===== config.mk =====
export PLATFORM = asap7
export DESIGN_NAME = mc_sequencer_flat
export DESIGN_NICKNAME = d
export VERILOG_FILES = /design/src/rtl/mc_sequencer_pkg.sv /design/src/rtl/mc_sequencer_if.sv /design/src/rtl/mc_sequencer_wait_timer.sv /design/src/rtl/mc_sequencer.sv /design/src/flat_wrapper.sv
export SDC_FILE = /design/constraint.sdc
export NUM_CORES = 1
export LEC_CHECK = 0
export BUFFER_PORTS_ARGS = -buffer_cell BUFx2_ASAP7_75t_R
export CAP_MARGIN = 5
export CORE_ASPECT_RATIO = 0.5
export CORE_MARGIN = 1
export CORE_UTILIZATION = 55
export CORNER = WC
export CTS_BUF_LIST = BUFx8_ASAP7_75t_R
export CTS_CLUSTER_SIZE = 24
export DETAILED_ROUTE_END_ITERATION = 10
export PLACE_DENSITY = 0.81
export SKIP_CTS_REPAIR_TIMING = 1
export SYNTH_ARGS = -nofsm -noshare
export SYNTH_HDL_FRONTEND = slang
export SYNTH_SLANG_ARGS = --single-unit

===== constraint.sdc =====
# times in ps, capacitances in fF
create_clock -name clock -period 730 [get_ports clock]
set_clock_uncertainty 20 [all_clocks]
set_input_delay 36.5 -clock clock [delete_from_list [all_inputs] [get_ports clock]]
set_output_delay 36.5 -clock clock [all_outputs]
set_load 1 [all_outputs]

===== src/rtl/mc_sequencer_pkg.sv =====
// Shared types and encodings for the multicycle control sequencer.
package mc_pkg;

  typedef enum logic [3:0] {
    StIdle    = 4'd0,
    StFetch   = 4'd1,
    StDecode  = 4'd2,
    StExecR   = 4'd3,
    StRwb     = 4'd4,
    StMemAddr = 4'd5,
    StMemRd   = 4'd6,
    StMwb     = 4'd7,
    StMemWr   = 4'd8,
    StBranch  = 4'd9,
    StJump    = 4'd10,
    StHalt    = 4'd11,
    StErr     = 4'd12
  } state_e;

  localparam logic [3:0] OPC_LW   = 4'b1000;
  localparam logic [3:0] OPC_SW   = 4'b1001;
  localparam logic [3:0] OPC_J    = 4'b1100;
  localparam logic [3:0] OPC_BEQ  = 4'b1101;
  localparam logic [3:0] OPC_HALT = 4'b1111;

  localparam logic [1:0] ALU_OP_ADD   = 2'b00;
  localparam logic [1:0] ALU_OP_SUB   = 2'b01;
  localparam logic [1:0] ALU_OP_FUNCT = 2'b10;

  localparam logic [1:0] ALU_B_REG = 2'b00;
  localparam logic [1:0] ALU_B_ONE = 2'b01;
  localparam logic [1:0] ALU_B_IMM = 2'b10;

  typedef struct packed {
    logic       mem_read;
    logic       mem_write;
    logic       iord;
    logic       reg_write;
    logic       reg_dst;
    logic       mem_to_reg;
    logic       alu_src_a;
    logic [1:0] alu_src_b;
    logic [1:0] alu_op;
    logic       halted;
  } ctrl_t;

  // Control strobes that are valid for the whole time the FSM sits in a state.
  function automatic ctrl_t decode_ctrl(state_e st);
    ctrl_t c;
    c = '0;
    case (st)
      StFetch:   c.mem_read = 1'b1;
      StExecR:   begin c.alu_src_a = 1'b1; c.alu_src_b = ALU_B_REG; c.alu_op = ALU_OP_FUNCT; end
      StRwb:     begin c.reg_write = 1'b1; c.reg_dst = 1'b1; end
      StMemAddr: begin c.alu_src_a = 1'b1; c.alu_src_b = ALU_B_IMM; c.alu_op = ALU_OP_ADD; end
      StMemRd:   begin c.mem_read = 1'b1; c.iord = 1'b1; end
      StMwb:     begin c.reg_write = 1'b1; c.mem_to_reg = 1'b1; end
      StMemWr:   begin c.mem_write = 1'b1; c.iord = 1'b1; end
      StBranch:  begin c.alu_src_a = 1'b1; c.alu_src_b = ALU_B_REG; c.alu_op = ALU_OP_SUB; end
      StHalt:    c.halted = 1'b1;
      default:   c = '0;
    endcase
    return c;
  endfunction

endpackage


===== src/rtl/mc_sequencer_if.sv =====
// Sequencer-to-datapath/memory bundle; master is the sequencer side.
interface mc_sequencer_if #(
  parameter int unsigned DATA_W = 16,
  parameter int unsigned ADDR_W = 6
);
  logic              run;
  logic [DATA_W-1:0] mem_rdata;
  logic              mem_ready;
  logic              alu_zero;
  logic [ADDR_W-1:0] pc;
  logic [DATA_W-1:0] ir;
  logic              mem_read;
  logic              mem_write;
  logic              iord;
  logic              ir_write;
  logic              reg_write;
  logic              reg_dst;
  logic              mem_to_reg;
  logic              alu_src_a;
  logic [1:0]        alu_src_b;
  logic [1:0]        alu_op;
  logic [3:0]        state_dbg;
  logic              halted;
  logic              err_timeout;

  modport master (
    input  run, mem_rdata, mem_ready, alu_zero,
    output pc, ir, mem_read, mem_write, iord, ir_write, reg_write, reg_dst, mem_to_reg,
           alu_src_a, alu_src_b, alu_op, state_dbg, halted, err_timeout
  );

  modport slave (
    output run, mem_rdata, mem_ready, alu_zero,
    input  pc, ir, mem_read, mem_write, iord, ir_write, reg_write, reg_dst, mem_to_reg,
           alu_src_a, alu_src_b, alu_op, state_dbg, halted, err_timeout
  );
endinterface


===== src/rtl/mc_sequencer_wait_timer.sv =====
// Memory wait-state counter: counts stalled cycles, flags the last allowed one without ready.
module mc_wait_timer #(
  parameter int unsigned WAIT_MAX = 15
) (
  input  logic clock,
  input  logic reset,
  input  logic clear,
  input  logic ready,
  output logic expired
);
  localparam int unsigned CNT_W = $clog2(WAIT_MAX + 1);

  logic [CNT_W-1:0] count_q, count_d;

  always_comb begin
    count_d = (clear || ready) ? '0 : count_q + 1'b1;
    // This cycle brings the count to WAIT_MAX; a ready here still wins.
    expired = !clear && !ready && (count_q == CNT_W'(WAIT_MAX - 1));
  end

  always_ff @(posedge clock) begin
    if (reset) count_q <= '0;
    else       count_q <= count_d;
  end
endmodule


===== src/rtl/mc_sequencer.sv =====
// Multicycle control sequencer: PC/IR ownership, control FSM, registered datapath strobes.
module mc_sequencer
  import mc_pkg::*;
#(
  parameter int unsigned DATA_W   = 16,
  parameter int unsigned ADDR_W   = 6,
  parameter int unsigned OPC_W    = 4,
  parameter int unsigned WAIT_MAX = 15
) (
  input logic            clock,
  input logic            reset,
  mc_sequencer_if.master bus
);
  state_e            state_q, state_d;
  logic [ADDR_W-1:0] pc_q, pc_d;
  logic [DATA_W-1:0] ir_q, ir_d;
  ctrl_t             ctrl_q;
  logic              ir_write_q, ir_load;
  logic              err_q;
  logic              run_q;
  logic              mem_state, expired;
  logic [3:0]        opc;
  logic [ADDR_W-1:0] br_off;

  assign opc       = 4'(ir_q[DATA_W-1 -: OPC_W]);
  assign br_off    = {{(ADDR_W - 4){ir_q[3]}}, ir_q[3:0]};
  assign mem_state = (state_q == StFetch) || (state_q == StMemRd) || (state_q == StMemWr);

  mc_wait_timer #(
    .WAIT_MAX(WAIT_MAX)
  ) u_wait_timer (
    .clock  (clock),
    .reset  (reset),
    .clear  (!mem_state),
    .ready  (bus.mem_ready),
    .expired(expired)
  );

  always_comb begin
    state_d = state_q;
    pc_d    = pc_q;
    ir_d    = ir_q;
    ir_load = 1'b0;
    unique case (state_q)
      StIdle: if (bus.run) state_d = StFetch;
      StFetch: begin
        if (bus.mem_ready) begin
          ir_d    = bus.mem_rdata;
          pc_d    = pc_q + 1'b1;
          ir_load = 1'b1;
          state_d = StDecode;
        end else if (expired) begin
          state_d = StErr;
        end
      end
      StDecode: begin
        if (!opc[3]) begin
          state_d = StExecR;
        end else begin
          case (opc)
            OPC_LW, OPC_SW: state_d = StMemAddr;
            OPC_J:          state_d = StJump;
            OPC_BEQ:        state_d = StBranch;
            OPC_HALT:       state_d = StHalt;
            default:        state_d = StFetch;
          endcase
        end
      end
      StExecR:   state_d = StRwb;
      StRwb:     state_d = StFetch;
      StMemAddr: state_d = (opc == OPC_LW) ? StMemRd : StMemWr;
      StMemRd: begin
        if (bus.mem_ready) state_d = StMwb;
        else if (expired)  state_d = StErr;
      end
      StMwb: state_d = StFetch;
      StMemWr: begin
        if (bus.mem_ready) state_d = StFetch;
        else if (expired)  state_d = StErr;
      end
      StBranch: begin
        // pc already points past the branch, so the offset is relative to pc+1.
        if (bus.alu_zero) pc_d = pc_q + br_off;
        state_d = StFetch;
      end
      StJump: begin
        pc_d    = ir_q[ADDR_W-1:0];
        state_d = StFetch;
      end
      StHalt: if (bus.run && !run_q) state_d = StFetch;
      StErr:  state_d = StErr;
      default: state_d = StIdle;
    endcase
  end

  always_ff @(posedge clock) begin
    if (reset) begin
      state_q    <= StIdle;
      pc_q       <= '0;
      ir_q       <= '0;
      ctrl_q     <= '0;
      ir_write_q <= 1'b0;
      err_q      <= 1'b0;
      run_q      <= 1'b0;
    end else begin
      state_q    <= state_d;
      pc_q       <= pc_d;
      ir_q       <= ir_d;
      ctrl_q     <= decode_ctrl(state_d);
      ir_write_q <= ir_load;
      err_q      <= err_q || (state_d == StErr);
      run_q      <= bus.run;
    end
  end

  assign bus.pc          = pc_q;
  assign bus.ir          = ir_q;
  assign bus.mem_read    = ctrl_q.mem_read;
  assign bus.mem_write   = ctrl_q.mem_write;
  assign bus.iord        = ctrl_q.iord;
  assign bus.ir_write    = ir_write_q;
  assign bus.reg_write   = ctrl_q.reg_write;
  assign bus.reg_dst     = ctrl_q.reg_dst;
  assign bus.mem_to_reg  = ctrl_q.mem_to_reg;
  assign bus.alu_src_a   = ctrl_q.alu_src_a;
  assign bus.alu_src_b   = ctrl_q.alu_src_b;
  assign bus.alu_op      = ctrl_q.alu_op;
  assign bus.state_dbg   = state_q;
  assign bus.halted      = ctrl_q.halted;
  assign bus.err_timeout = err_q;
endmodule


===== src/flat_wrapper.sv =====
// flat-port wrapper written by rule: the top's interface ports become plain ports
module mc_sequencer_flat import mc_pkg::*;
#(
  parameter int unsigned DATA_W   = 16,
  parameter int unsigned ADDR_W   = 6,
  parameter int unsigned OPC_W    = 4,
  parameter int unsigned WAIT_MAX = 15
)
  (clock, reset, bus_run, bus_mem_rdata, bus_mem_ready, bus_alu_zero, bus_pc, bus_ir, bus_mem_read, bus_mem_write, bus_iord, bus_ir_write, bus_reg_write, bus_reg_dst, bus_mem_to_reg, bus_alu_src_a, bus_alu_src_b, bus_alu_op, bus_state_dbg, bus_halted, bus_err_timeout);
  mc_sequencer_if #(.DATA_W(DATA_W), .ADDR_W(ADDR_W)) bus_i ();
  input logic clock;
  input logic reset;
  input wire logic [$bits(bus_i.run)-1:0] bus_run;
  input wire logic [$bits(bus_i.mem_rdata)-1:0] bus_mem_rdata;
  input wire logic [$bits(bus_i.mem_ready)-1:0] bus_mem_ready;
  input wire logic [$bits(bus_i.alu_zero)-1:0] bus_alu_zero;
  output wire logic [$bits(bus_i.pc)-1:0] bus_pc;
  output wire logic [$bits(bus_i.ir)-1:0] bus_ir;
  output wire logic [$bits(bus_i.mem_read)-1:0] bus_mem_read;
  output wire logic [$bits(bus_i.mem_write)-1:0] bus_mem_write;
  output wire logic [$bits(bus_i.iord)-1:0] bus_iord;
  output wire logic [$bits(bus_i.ir_write)-1:0] bus_ir_write;
  output wire logic [$bits(bus_i.reg_write)-1:0] bus_reg_write;
  output wire logic [$bits(bus_i.reg_dst)-1:0] bus_reg_dst;
  output wire logic [$bits(bus_i.mem_to_reg)-1:0] bus_mem_to_reg;
  output wire logic [$bits(bus_i.alu_src_a)-1:0] bus_alu_src_a;
  output wire logic [$bits(bus_i.alu_src_b)-1:0] bus_alu_src_b;
  output wire logic [$bits(bus_i.alu_op)-1:0] bus_alu_op;
  output wire logic [$bits(bus_i.state_dbg)-1:0] bus_state_dbg;
  output wire logic [$bits(bus_i.halted)-1:0] bus_halted;
  output wire logic [$bits(bus_i.err_timeout)-1:0] bus_err_timeout;
  assign bus_i.run = bus_run;
  assign bus_i.mem_rdata = bus_mem_rdata;
  assign bus_i.mem_ready = bus_mem_ready;
  assign bus_i.alu_zero = bus_alu_zero;
  assign bus_pc = bus_i.pc;
  assign bus_ir = bus_i.ir;
  assign bus_mem_read = bus_i.mem_read;
  assign bus_mem_write = bus_i.mem_write;
  assign bus_iord = bus_i.iord;
  assign bus_ir_write = bus_i.ir_write;
  assign bus_reg_write = bus_i.reg_write;
  assign bus_reg_dst = bus_i.reg_dst;
  assign bus_mem_to_reg = bus_i.mem_to_reg;
  assign bus_alu_src_a = bus_i.alu_src_a;
  assign bus_alu_src_b = bus_i.alu_src_b;
  assign bus_alu_op = bus_i.alu_op;
  assign bus_state_dbg = bus_i.state_dbg;
  assign bus_halted = bus_i.halted;
  assign bus_err_timeout = bus_i.err_timeout;
  mc_sequencer #(.DATA_W(DATA_W), .ADDR_W(ADDR_W), .OPC_W(OPC_W), .WAIT_MAX(WAIT_MAX)) u_core (.clock(clock), .reset(reset), .bus(bus_i));
endmodule

==> flow_metrics.py, run 1 <==
metrics = {
    "route": {
        "drt_pass1_iterations": 4,
        "avgViaCountPerCell": 7.06,
        "residual_antenna_violating_net_count_after_detailed_routing": 0,
        "detailroute.via_count": 2669,
        "routedWlPerCell_um": 1.86,
        "drt_iter0_markers": 61,
        "drc_errors": 0,
        "drt-total-wl_um": 703,
    },
    "setup_path": {
        "worst_setup_path_end_kind": "flip-flop",
        "path_class": "flip-flop to flip-flop",
        "register_to_register_setup_slack_ps": 72,
        "timing.critical_path.arrival_ps": 682,
        "crit_path_max_fanout": 11,
        "cp.required_ps": 754,
        "r2r_end": "u_core.bus.pc[3]",
        "number_of_cells_traversed_by_the_worst_register_to_register_path": 10,
        "reg_to_reg_critical_path_startpoint": "u_core.bus.state_dbg[1]",
        "timing.critical_path.from_type": "flip-flop",
    },
    "clocking": {
        "cts_root_buffer": "BUFx8_ASAP7_75t_R",
        "clock-sinks": 44,
        "worstSkewPairLatency_ps": 69,
        "numCtsBuffers": 5,
        "cts.path.max_buffers": 2,
        "tritoncts": "done",
        "cts.htree.levels": 2,
        "clock_slew_at_reported_path_ffs_ps": 26,
    },
    "floorplanning": {
        "floorplan.initialDensity_pct": 58.4,
        "die_h_um": 7.70,
        "die_area_um2": 103,
        "num_rows": 20,
        "fp.dieW_um": 13.4,
        "num_io_pins": 61,
        "placeableCoreArea_um2": 61.2,
    },
    "global_route": {
        "grtUsageTotal_pct": 8.35,
        "grtUsagem2_pct": 17.4,
        "globalRoute.busiestLayer": "M2",
        "grt_use_m4_pct": 3.42,
        "global_route_wire_length_before_repair_mm": 1.10,
        "vias_in_the_first_global_route": 2445,
        "grt_use_m3_pct": 16.8,
        "grt_max_degree": 26,
        "globalRouteOverflowTotal": 0,
    },
    "placement": {
        "gp_congestion": 0.572,
        "io_buffers": 59,
        "placement.setup.worst_slack_ps": 79.3,
        "place.detailed.hpwl_um": 529,
    },
    "pwr": {
        "peakVddDrop_uv": 1520,
        "clock_power_share_pct": 28.3,
        "power_switching_share_pct": 27.5,
        "pwr-share-seq_pct": 48.3,
        "cellLeakagePower_uw": 0.549,
        "power.total_uw": 133,
        "net-switching-power_uw": 36.6,
        "pwr-share-comb_pct": 23.4,
        "power_report.internal_total_uw": 95.9,
        "power_density_mw_per_mm2": 3260,
    },
    "synth": {
        "syn-num-nets": 308,
        "synthArstFlopShare_pct": 0,
        "synth.distinct_cells": 39,
        "ys.warnings.count": 1,
        "postSynthAreaPerCell_um2": 0.126,
        "synth-seq-area-share_pct": 35.9,
        "postSynthCellCount": 284,
        "ys_seq_elements": 44,
        "ys.flop_type": "DFFHQNx1_ASAP7_75t_R",
        "total_standard_cell_area_after_synthesis_um2": 35.8,
    },
    "worst_hold_path": {
        "holdCritStartpoint": "reset",
        "holdPathEnd": "u_core.bus.err_timeout",
        "worst_hold_path.num_cells": 2,
        "timing.hold.worst.class": "input pin to flip-flop",
    },
    "sta": {
        "setup-tns-final_ps": 0,
        "setup_repair_after_global_routing_missed_its_margin": "no",
        "fin_crit_sh_pct": 90.1,
        "timing.fmax_mhz": 1520,
        "setup_viol": 0,
        "fin_crit_ps": 658,
        "timing.slew.headroom_pct": 45.1,
        "final_hold_viol_count": 1,
        "post_layout_worst_setup_margin_ps": 71.9,
        "timing_max_transition_violations_final": 0,
        "final.hold.worst_slack_ps": -1.33,
        "worstMarginPinSlew_ps": 176,
    },
    "job": {
        "drv_cap": 0,
    },
    "status": {
        "violations": "negative hold slack",
        "outcome": "finished with violations",
    },
    "layout": {
        "syn2layout_area_growth_pct": 14.1,
        "post_route_cells_drive_above_1_share_pct": 44.1,
        "final_util_pct": 66.6,
        "fin_nets": 361,
        "largest_register_ffs": 16,
        "antennaDiodeCount": 0,
        "most-common-layout-cells": "81 x BUFx2_ASAP7_75t_R, 44 x DFFHQNx1_ASAP7_75t_R, 39 x INVx1_ASAP7_75t_R",
        "layout_commonest_cell": "BUFx2_ASAP7_75t_R",
    },
}
critical path, stage by stage (launching register included):
cell,delay [ps]
DFFHQNx1_ASAP7_75t_R,143
INVx8_ASAP7_75t_R,33
OR4x1_ASAP7_75t_R,72
OA21x2_ASAP7_75t_R,47
FAx1_ASAP7_75t_R,31
INVx1_ASAP7_75t_R,27
FAx1_ASAP7_75t_R,62
FAx1_ASAP7_75t_R,88
NAND2x1_ASAP7_75t_R,21
OA211x2_ASAP7_75t_R,63
AOI211x1_ASAP7_75t_R,24
cells by family after synthesis:
family	count (synthesis)	synth area share, %
other	1	0.122
adders and majority gates	3	1.71
and+or+nand+nor	75	20.8
DFF	44	35.9
AOI/OAI and AO/OA	78	25.2
buffers and inverters	79	14.5
xor gates and xnor gates	4	1.79
cells in the mapped netlist, types with 5 or more instances:
cell type | n | area share, %
DFFHQNx1_ASAP7_75t_R | 44 | 36
INVx1_ASAP7_75t_R | 38 | 4.6
BUFx2_ASAP7_75t_R | 30 | 6.1
AO21x1_ASAP7_75t_R | 25 | 6.1
OA211x2_ASAP7_75t_R | 24 | 7.8
AND2x2_ASAP7_75t_R | 13 | 3.2
AND3x1_ASAP7_75t_R | 12 | 2.9
AND4x1_ASAP7_75t_R | 10 | 2.9
NAND2x1_ASAP7_75t_R | 9 | 2.2
OR4x1_ASAP7_75t_R | 7 | 2.0
OA21x2_ASAP7_75t_R | 6 | 1.7
OR3x1_ASAP7_75t_R | 6 | 1.5
INVx2_ASAP7_75t_R | 5 | 0.82
stage by stage:
stage               instances  instance area (um^2)
finish                    378                  40.8
global route              378                  40.8
CTS                       362                  39.6
detailed placement        354                  38.6
global placement          354                  38.6
floorplan                 284                  35.8
layout make-up:
class / count / area (um^2)
Fill cell: 302 / 20.4
Clock buffer: 5 / 0.875
Timing Repair Buffer: 81 / 5.90
Tie cell: 1 / 0.0437
Sequential cell: 44 / 12.8
Clock inverter: 3 / 0.175
Inverter: 44 / 2.10
Tap cell: 40 / 1.17
Multi-Input combinational cell: 160 / 17.7
power by group through the flow:
stage / clock network (uW) / logic (uW) / registers [uW]
after floorplan: 0 / 26.5 / 65.7
after CTS: 38.0 / 29.9 / 64.3
after global placement: 0 / 29.3 / 66.2
after global routing: 39.9 / 32.5 / 64.4
after detailed placement: 0 / 29.8 / 66.2
final: 37.7 / 31.1 / 64.3
how the worst max path moves through the flow:
| stage | cells past startpoint | start | end |
|---|---|---|---|
| 2_1_floorplan | 13 | u_core.bus.state_dbg[1] | u_core.bus.pc[5] |
| 3_3_place_gp | 11 | u_core.bus.state_dbg[1] | u_core.bus.pc[5] |
| 5_1_grt | 10 | u_core.bus.state_dbg[1] | u_core.bus.pc[3] |
| 3_5_place_dp | 11 | u_core.bus.state_dbg[1] | u_core.bus.pc[5] |
| 6_report | 10 | u_core.bus.state_dbg[1] | u_core.bus.pc[3] |
| 4_1_cts | 10 | u_core.bus.state_dbg[1] | u_core.bus.pc[3] |
metal layers:
layer,wire length [um],vias up
M2,255,1400
M5,38,0
M4,64,42
M7,0,-
M1,-,1067
M3,344,160
M6,0,0
Note: power is estimated with default switching activity, not from simulation.
==> inputs of run 2 (changes only) <==
CORE_ASPECT_RATIO = unset   (was 0.5)
==> run 2 against run 1 <==
Against the previous run:
- the flow now finishes without violations
- critical path depth is 1 higher
- combinational power hardly changed
- first-iteration DRC count is 1.6% higher
- maximum frequency is 1.7% higher
- count of clock-buffer cells in the layout is 1 higher
- hold slack better by 13 ps
- cell count is 4.8% higher
- wire length is 5.3% lower
- core utilization is 0.31 points lower
- largest cell class unchanged
==> flow_metrics.py, run 2 (synthesis gave the netlist of run 1 again) <==
metrics = {
    "floorplanning": {
        "die_area_um2": 101,
        "floorplan.initialDensity_pct": 57.2,
        "fp.dieW_um": 10.1,
        "num_rows": 29,
        "die_h_um": 10.1,
        "num_io_pins": 61,
        "placeableCoreArea_um2": 62.6,
    },
    "layout": {
        "syn2layout_area_growth_pct": 16.0,
        "fin_nets": 361,
        "largest_register_ffs": 16,
        "post_route_cells_drive_above_1_share_pct": 44.4,
        "most-common-layout-cells": "81 x BUFx2_ASAP7_75t_R, 44 x DFFHQNx1_ASAP7_75t_R, 38 x INVx1_ASAP7_75t_R",
        "antennaDiodeCount": 0,
        "final_std_cell_area_no_fill_um2": 41.5,
        "final_util_pct": 66.3,
        "multiInputGateArea_um2": 17.7,
        "layout_commonest_cell": "BUFx2_ASAP7_75t_R",
        "n_fill_cell": 340,
        "register_area_um2": 12.8,
    },
    "global_route": {
        "global_route_wire_length_before_repair_mm": 1.06,
        "grtUsageTotal_pct": 8.05,
        "vias_in_the_first_global_route": 2478,
        "globalRouteOverflowTotal": 0,
        "grt_max_degree": 30,
    },
    "route": {
        "drt_iter0_markers": 62,
        "detailroute.via_count": 2684,
        "drt-total-wl_um": 666,
        "residual_antenna_violating_net_count_after_detailed_routing": 0,
        "routedWlPerCell_um": 1.68,
        "avgViaCountPerCell": 6.78,
        "drt_pass1_iterations": 4,
        "drc_errors": 0,
    },
    "placement": {
        "place.detailed.hpwl_um": 485,
        "gp_congestion": 0.534,
        "io_buffers": 59,
        "detailed_place.area_um2": 39.0,
    },
    "pwr": {
        "power_density_mw_per_mm2": 3310,
        "peakVddDrop_uv": 1170,
        "cellLeakagePower_uw": 0.552,
    },
    "sta": {
        "fin_crit_sh_pct": 88.6,
        "setup_repair_after_global_routing_missed_its_margin": "no",
        "fin_crit_ps": 647,
        "timing.slew.headroom_pct": 12.3,
        "worstMarginPinSlew_ps": 281,
        "final_hold_viol_count": 0,
        "timing.fmax_mhz": 1550,
        "setup-tns-final_ps": 0,
        "setup_viol": 0,
        "timing_max_transition_violations_final": 0,
    },
    "worst_hold_path": {
        "timing.hold.worst.class": "input pin to flip-flop",
        "worst_hold_path.num_cells": 3,
    },
    "setup_path": {
        "number_of_cells_traversed_by_the_worst_register_to_register_path": 11,
        "worst_setup_path_end_kind": "flip-flop",
        "cp.required_ps": 762,
        "path_class": "flip-flop to flip-flop",
        "timing.critical_path.arrival_ps": 679,
        "crit_path_max_fanout": 11,
        "timing.critical_path.from_type": "flip-flop",
    },
    "clocking": {
        "tritoncts": "done",
        "clock_slew_at_reported_path_ffs_ps": 26,
        "worstSkewPairLatency_ps": 70,
        "cts_root_buffer": "BUFx8_ASAP7_75t_R",
        "cts.htree.levels": 2,
        "numCtsBuffers": 5,
        "clock-sinks": 44,
        "cts.path.max_buffers": 2,
    },
    "status": {
        "outcome": "finished, final reports clean",
    },
    "job": {
        "drv_cap": 0,
    },
}
[run 2: cell types whose count changed in the layout (fill, tap and decap cells not counted), sizes merged]
cell / before / now
INV: 47 / 46
BUF: 86 / 87
[run 2: final cells by class]
class                      count  share of cell area [%]
clock buffer                   6                    2.53
clock inverter                 2                   0.422
timing repair buffer          81                    14.2
inverter                      44                    5.06
multi-input combinational    160                    42.7
tap                           58                    4.08
sequential                    44                    30.9
tie                            1                   0.105
[run 2: final timing paths]
kind / start / end / slack [ps]
worst max register to register: u_core.bus.state_dbg[1] / u_core.bus.pc[5] / 83
worst min-delay path: bus_run / u_core.run_q / 12
worst max-delay path: u_core.bus.state_dbg[1] / u_core.bus.pc[5] / 83
worst min register to register: u_core.bus.err_timeout / u_core.bus.err_timeout / 60
[run 2: power breakdown]
group          internal, uW  switching (uW)  total, uW
logic                  15.1            15.5       31.0
registers              61.6            2.48       64.2
clock network          23.0            19.1       42.1
[run 2: metrics by stage]
step	power, uW	worst slack [ps]	cells	hold WS [ps]
5_1_grt	141	64.7	396	10.3
6_report	137	83.2	396	11.6
3_5_place_dp	95.7	82.0	370	60.3
4_1_cts	137	86.7	378	-15.4
3_3_place_gp	95.5	91.7	370	58.8
2_1_floorplan	92.2	118	284	27.5
[run 2: routing by layer]
layer	wire (um)	track usage (%)	vias to the layer above
M1	-	-	1067
M2	225	16.0	1413
M3	350	16.8	163
M4	64	3.73	41
M5	26	2.62	0
M6	0	0	0
M7	0	0	-
[run 2: worst max-delay path, stage by stage, from the launching register on]
cell                  delay, ps
DFFHQNx1_ASAP7_75t_R        144
INVx8_ASAP7_75t_R            33
OR4x1_ASAP7_75t_R            70
OA21x2_ASAP7_75t_R           45
FAx1_ASAP7_75t_R             31
INVx1_ASAP7_75t_R            26
FAx1_ASAP7_75t_R             60
INVx1_ASAP7_75t_R            24
OR5x1_ASAP7_75t_R            77
AO21x1_ASAP7_75t_R           39
AOI21x1_ASAP7_75t_R          18
OA21x2_ASAP7_75t_R           41
==> inputs of run 3 (changes only) <==
CORE_ASPECT_RATIO = 0.8   (was unset)
==> run 3 against run 2 <==
Against the previous run:
- hold slack got worse by 1.0 ps
- core utilization fell by 0.74 points
- first-iteration DRC count fell by 13%
- largest power group unchanged
- flip-flop and latch count did not move
- cell count fell by 1.3%
- via count barely moved
- clock power fell by 10%
- wire length rose by 3.3%
- worst setup slack got worse by 2.1 ps
- critical endpoint is now u_core.bus.pc[3]
- register-to-register slack got worse by 2 ps
- combinational power barely moved
- count of clock-buffer cells in the layout fell by 1
==> flow_metrics.py, run 3 (synthesis gave the netlist of run 1 again) <==
metrics = {
    "job": {
        "drv_cap": 0,
    },
    "placement": {
        "place.detailed.hpwl_um": 508,
        "io_buffers": 59,
        "detailed_place.area_um2": 38.9,
        "gp_congestion": 0.592,
    },
    "clocking": {
        "worstSkewPairLatency_ps": 69,
        "cts.htree.levels": 2,
        "clock-sinks": 44,
        "cts_root_buffer": "BUFx8_ASAP7_75t_R",
        "clock_slew_at_reported_path_ffs_ps": 25,
        "numCtsBuffers": 5,
        "cts.path.max_buffers": 2,
        "tritoncts": "done",
    },
    "setup_path": {
        "timing.critical_path.from_type": "flip-flop",
        "number_of_cells_traversed_by_the_worst_register_to_register_path": 10,
        "r2r_end": "u_core.bus.pc[3]",
        "critPathTopFamily": "adder cells",
        "reg_to_reg_critical_path_startpoint": "u_core.bus.state_dbg[1]",
        "critical_path.slowest_cell": "DFFHQNx1_ASAP7_75t_R",
        "timing.critical_path.buf_inv": 2,
        "crit_path_max_fanout": 11,
        "largest_stage_delay_worst_path_ps": 144,
        "path_class": "flip-flop to flip-flop",
        "timing.critical_path.arrival_ps": 673,
        "crit_path_start": "u_core.bus.state_dbg[1]",
        "worst_setup_path_end_kind": "flip-flop",
        "cp.required_ps": 754,
        "register_to_register_setup_slack_ps": 81,
        "path_cells": "INVx8 > OR4x1 > OA21x2 > FAx1 > INVx1 > FAx1 > FAx1 > NAND2x1 > OA211x2 > AOI211x1",
        "crit_top_cell": "FAx1_ASAP7_75t_R",
    },
    "sta": {
        "timing_max_transition_violations_final": 0,
        "final_hold_viol_count": 0,
        "worstMarginPinSlew_ps": 169,
        "fin_crit_sh_pct": 88.9,
        "timing.fmax_mhz": 1540,
        "timing.slew.headroom_pct": 47.2,
        "fin_crit_ps": 649,
        "setup_viol": 0,
        "setup_repair_after_global_routing_missed_its_margin": "no",
        "setup-tns-final_ps": 0,
        "final.hold.worst_slack_ps": 10.5,
    },
    "route": {
        "residual_antenna_violating_net_count_after_detailed_routing": 0,
        "dr_wl_m3_um": 296,
        "drt_pass1_iterations": 4,
        "avgViaCountPerCell": 6.87,
        "drt-total-wl_um": 688,
        "detailroute.via_count": 2685,
        "wirelength_m2_um": 270,
        "wl_m4_um": 90,
        "routedWlPerCell_um": 1.76,
        "drc_errors": 0,
        "drt_iter0_markers": 54,
    },
    "global_route": {
        "grt_max_degree": 26,
        "global_route_wire_length_before_repair_mm": 1.10,
        "grtUsageTotal_pct": 8.42,
        "vias_in_the_first_global_route": 2421,
        "globalRouteOverflowTotal": 0,
    },
    "worst_hold_path": {
        "worst_hold_path.num_cells": 3,
        "timing.hold.worst.class": "input pin to flip-flop",
        "holdCritStartpoint": "bus_run",
        "holdPathEnd": "u_core.run_q",
    },
    "floorplanning": {
        "die_area_um2": 101,
        "floorplan.initialDensity_pct": 56.8,
        "num_io_pins": 61,
        "die_h_um": 9.21,
        "placeableCoreArea_um2": 62.9,
        "num_rows": 26,
        "fp.dieW_um": 11.0,
    },
    "status": {
        "outcome": "finished, final reports clean",
    },
    "layout": {
        "final_std_cell_area_no_fill_um2": 41.3,
        "largest_register_ffs": 16,
        "post_route_cells_drive_above_1_share_pct": 44.5,
        "syn2layout_area_growth_pct": 15.4,
        "layout_commonest_cell": "BUFx2_ASAP7_75t_R",
        "fin_nets": 363,
        "most-common-layout-cells": "83 x BUFx2_ASAP7_75t_R, 44 x DFFHQNx1_ASAP7_75t_R, 38 x INVx1_ASAP7_75t_R",
        "antennaDiodeCount": 0,
    },
    "pwr": {
        "peakVddDrop_uv": 1270,
        "power_density_mw_per_mm2": 3230,
        "power.total_uw": 133,
        "cellLeakagePower_uw": 0.550,
    },
}
[run 3: worst max path at each step]
stage,slack (ps),depth (start not counted),end
finish,81,10,u_core.bus.pc[3]
global placement,98,10,u_core.bus.pc[3]
floorplan,118,13,u_core.bus.pc[5]
detailed placement,87,10,u_core.bus.pc[3]
global route,56,10,u_core.bus.pc[3]
CTS,83,10,u_core.bus.pc[3]
[run 3: layout make-up]
cell class                 instances  area (um^2)
clock inverter                     2        0.146
fill                             328         21.7
clock buffer                       5        0.875
tap                               52         1.52
inverter                          44         2.10
timing repair buffer              83         6.05
multi-input combinational        160         17.7
tie                                1       0.0437
sequential                        44         12.8
[run 3: stage by stage]
| step | utilization, % | std cells | setup slack (ps) |
|---|---|---|---|
| after floorplan | - | 284 | 118 |
| after global placement | 61.9 | 366 | 97.6 |
| after detailed placement | 61.9 | 366 | 86.9 |
| after CTS | 63.5 | 373 | 83.3 |
| after global routing | 65.6 | 391 | 55.7 |
| final | 65.6 | 391 | 81.1 |
[run 3: tightest hold or removal path: stages]
cell	delay, ps
BUFx2_ASAP7_75t_R	23
BUFx2_ASAP7_75t_R	29
AND2x2_ASAP7_75t_R	30
[run 3: where the power goes]
group / switching [uW] / internal, uW / total (uW)
logic: 15.5 / 15.2 / 31.2
clock network: 18.6 / 19.1 / 37.7
registers: 2.60 / 61.7 / 64.4
[run 3: routing by layer]
| layer | global-route usage [%] | vias up | share of wire (%) |
|---|---|---|---|
| M1 | - | 1070 | - |
| M2 | 19.8 | 1360 | 39 |
| M3 | 14.4 | 220 | 43 |
| M4 | 3.63 | 35 | 13 |
| M5 | 3.70 | 0 | 4.4 |
| M6 | 0 | 0 | 0 |
| M7 | 0 | - | 0 |
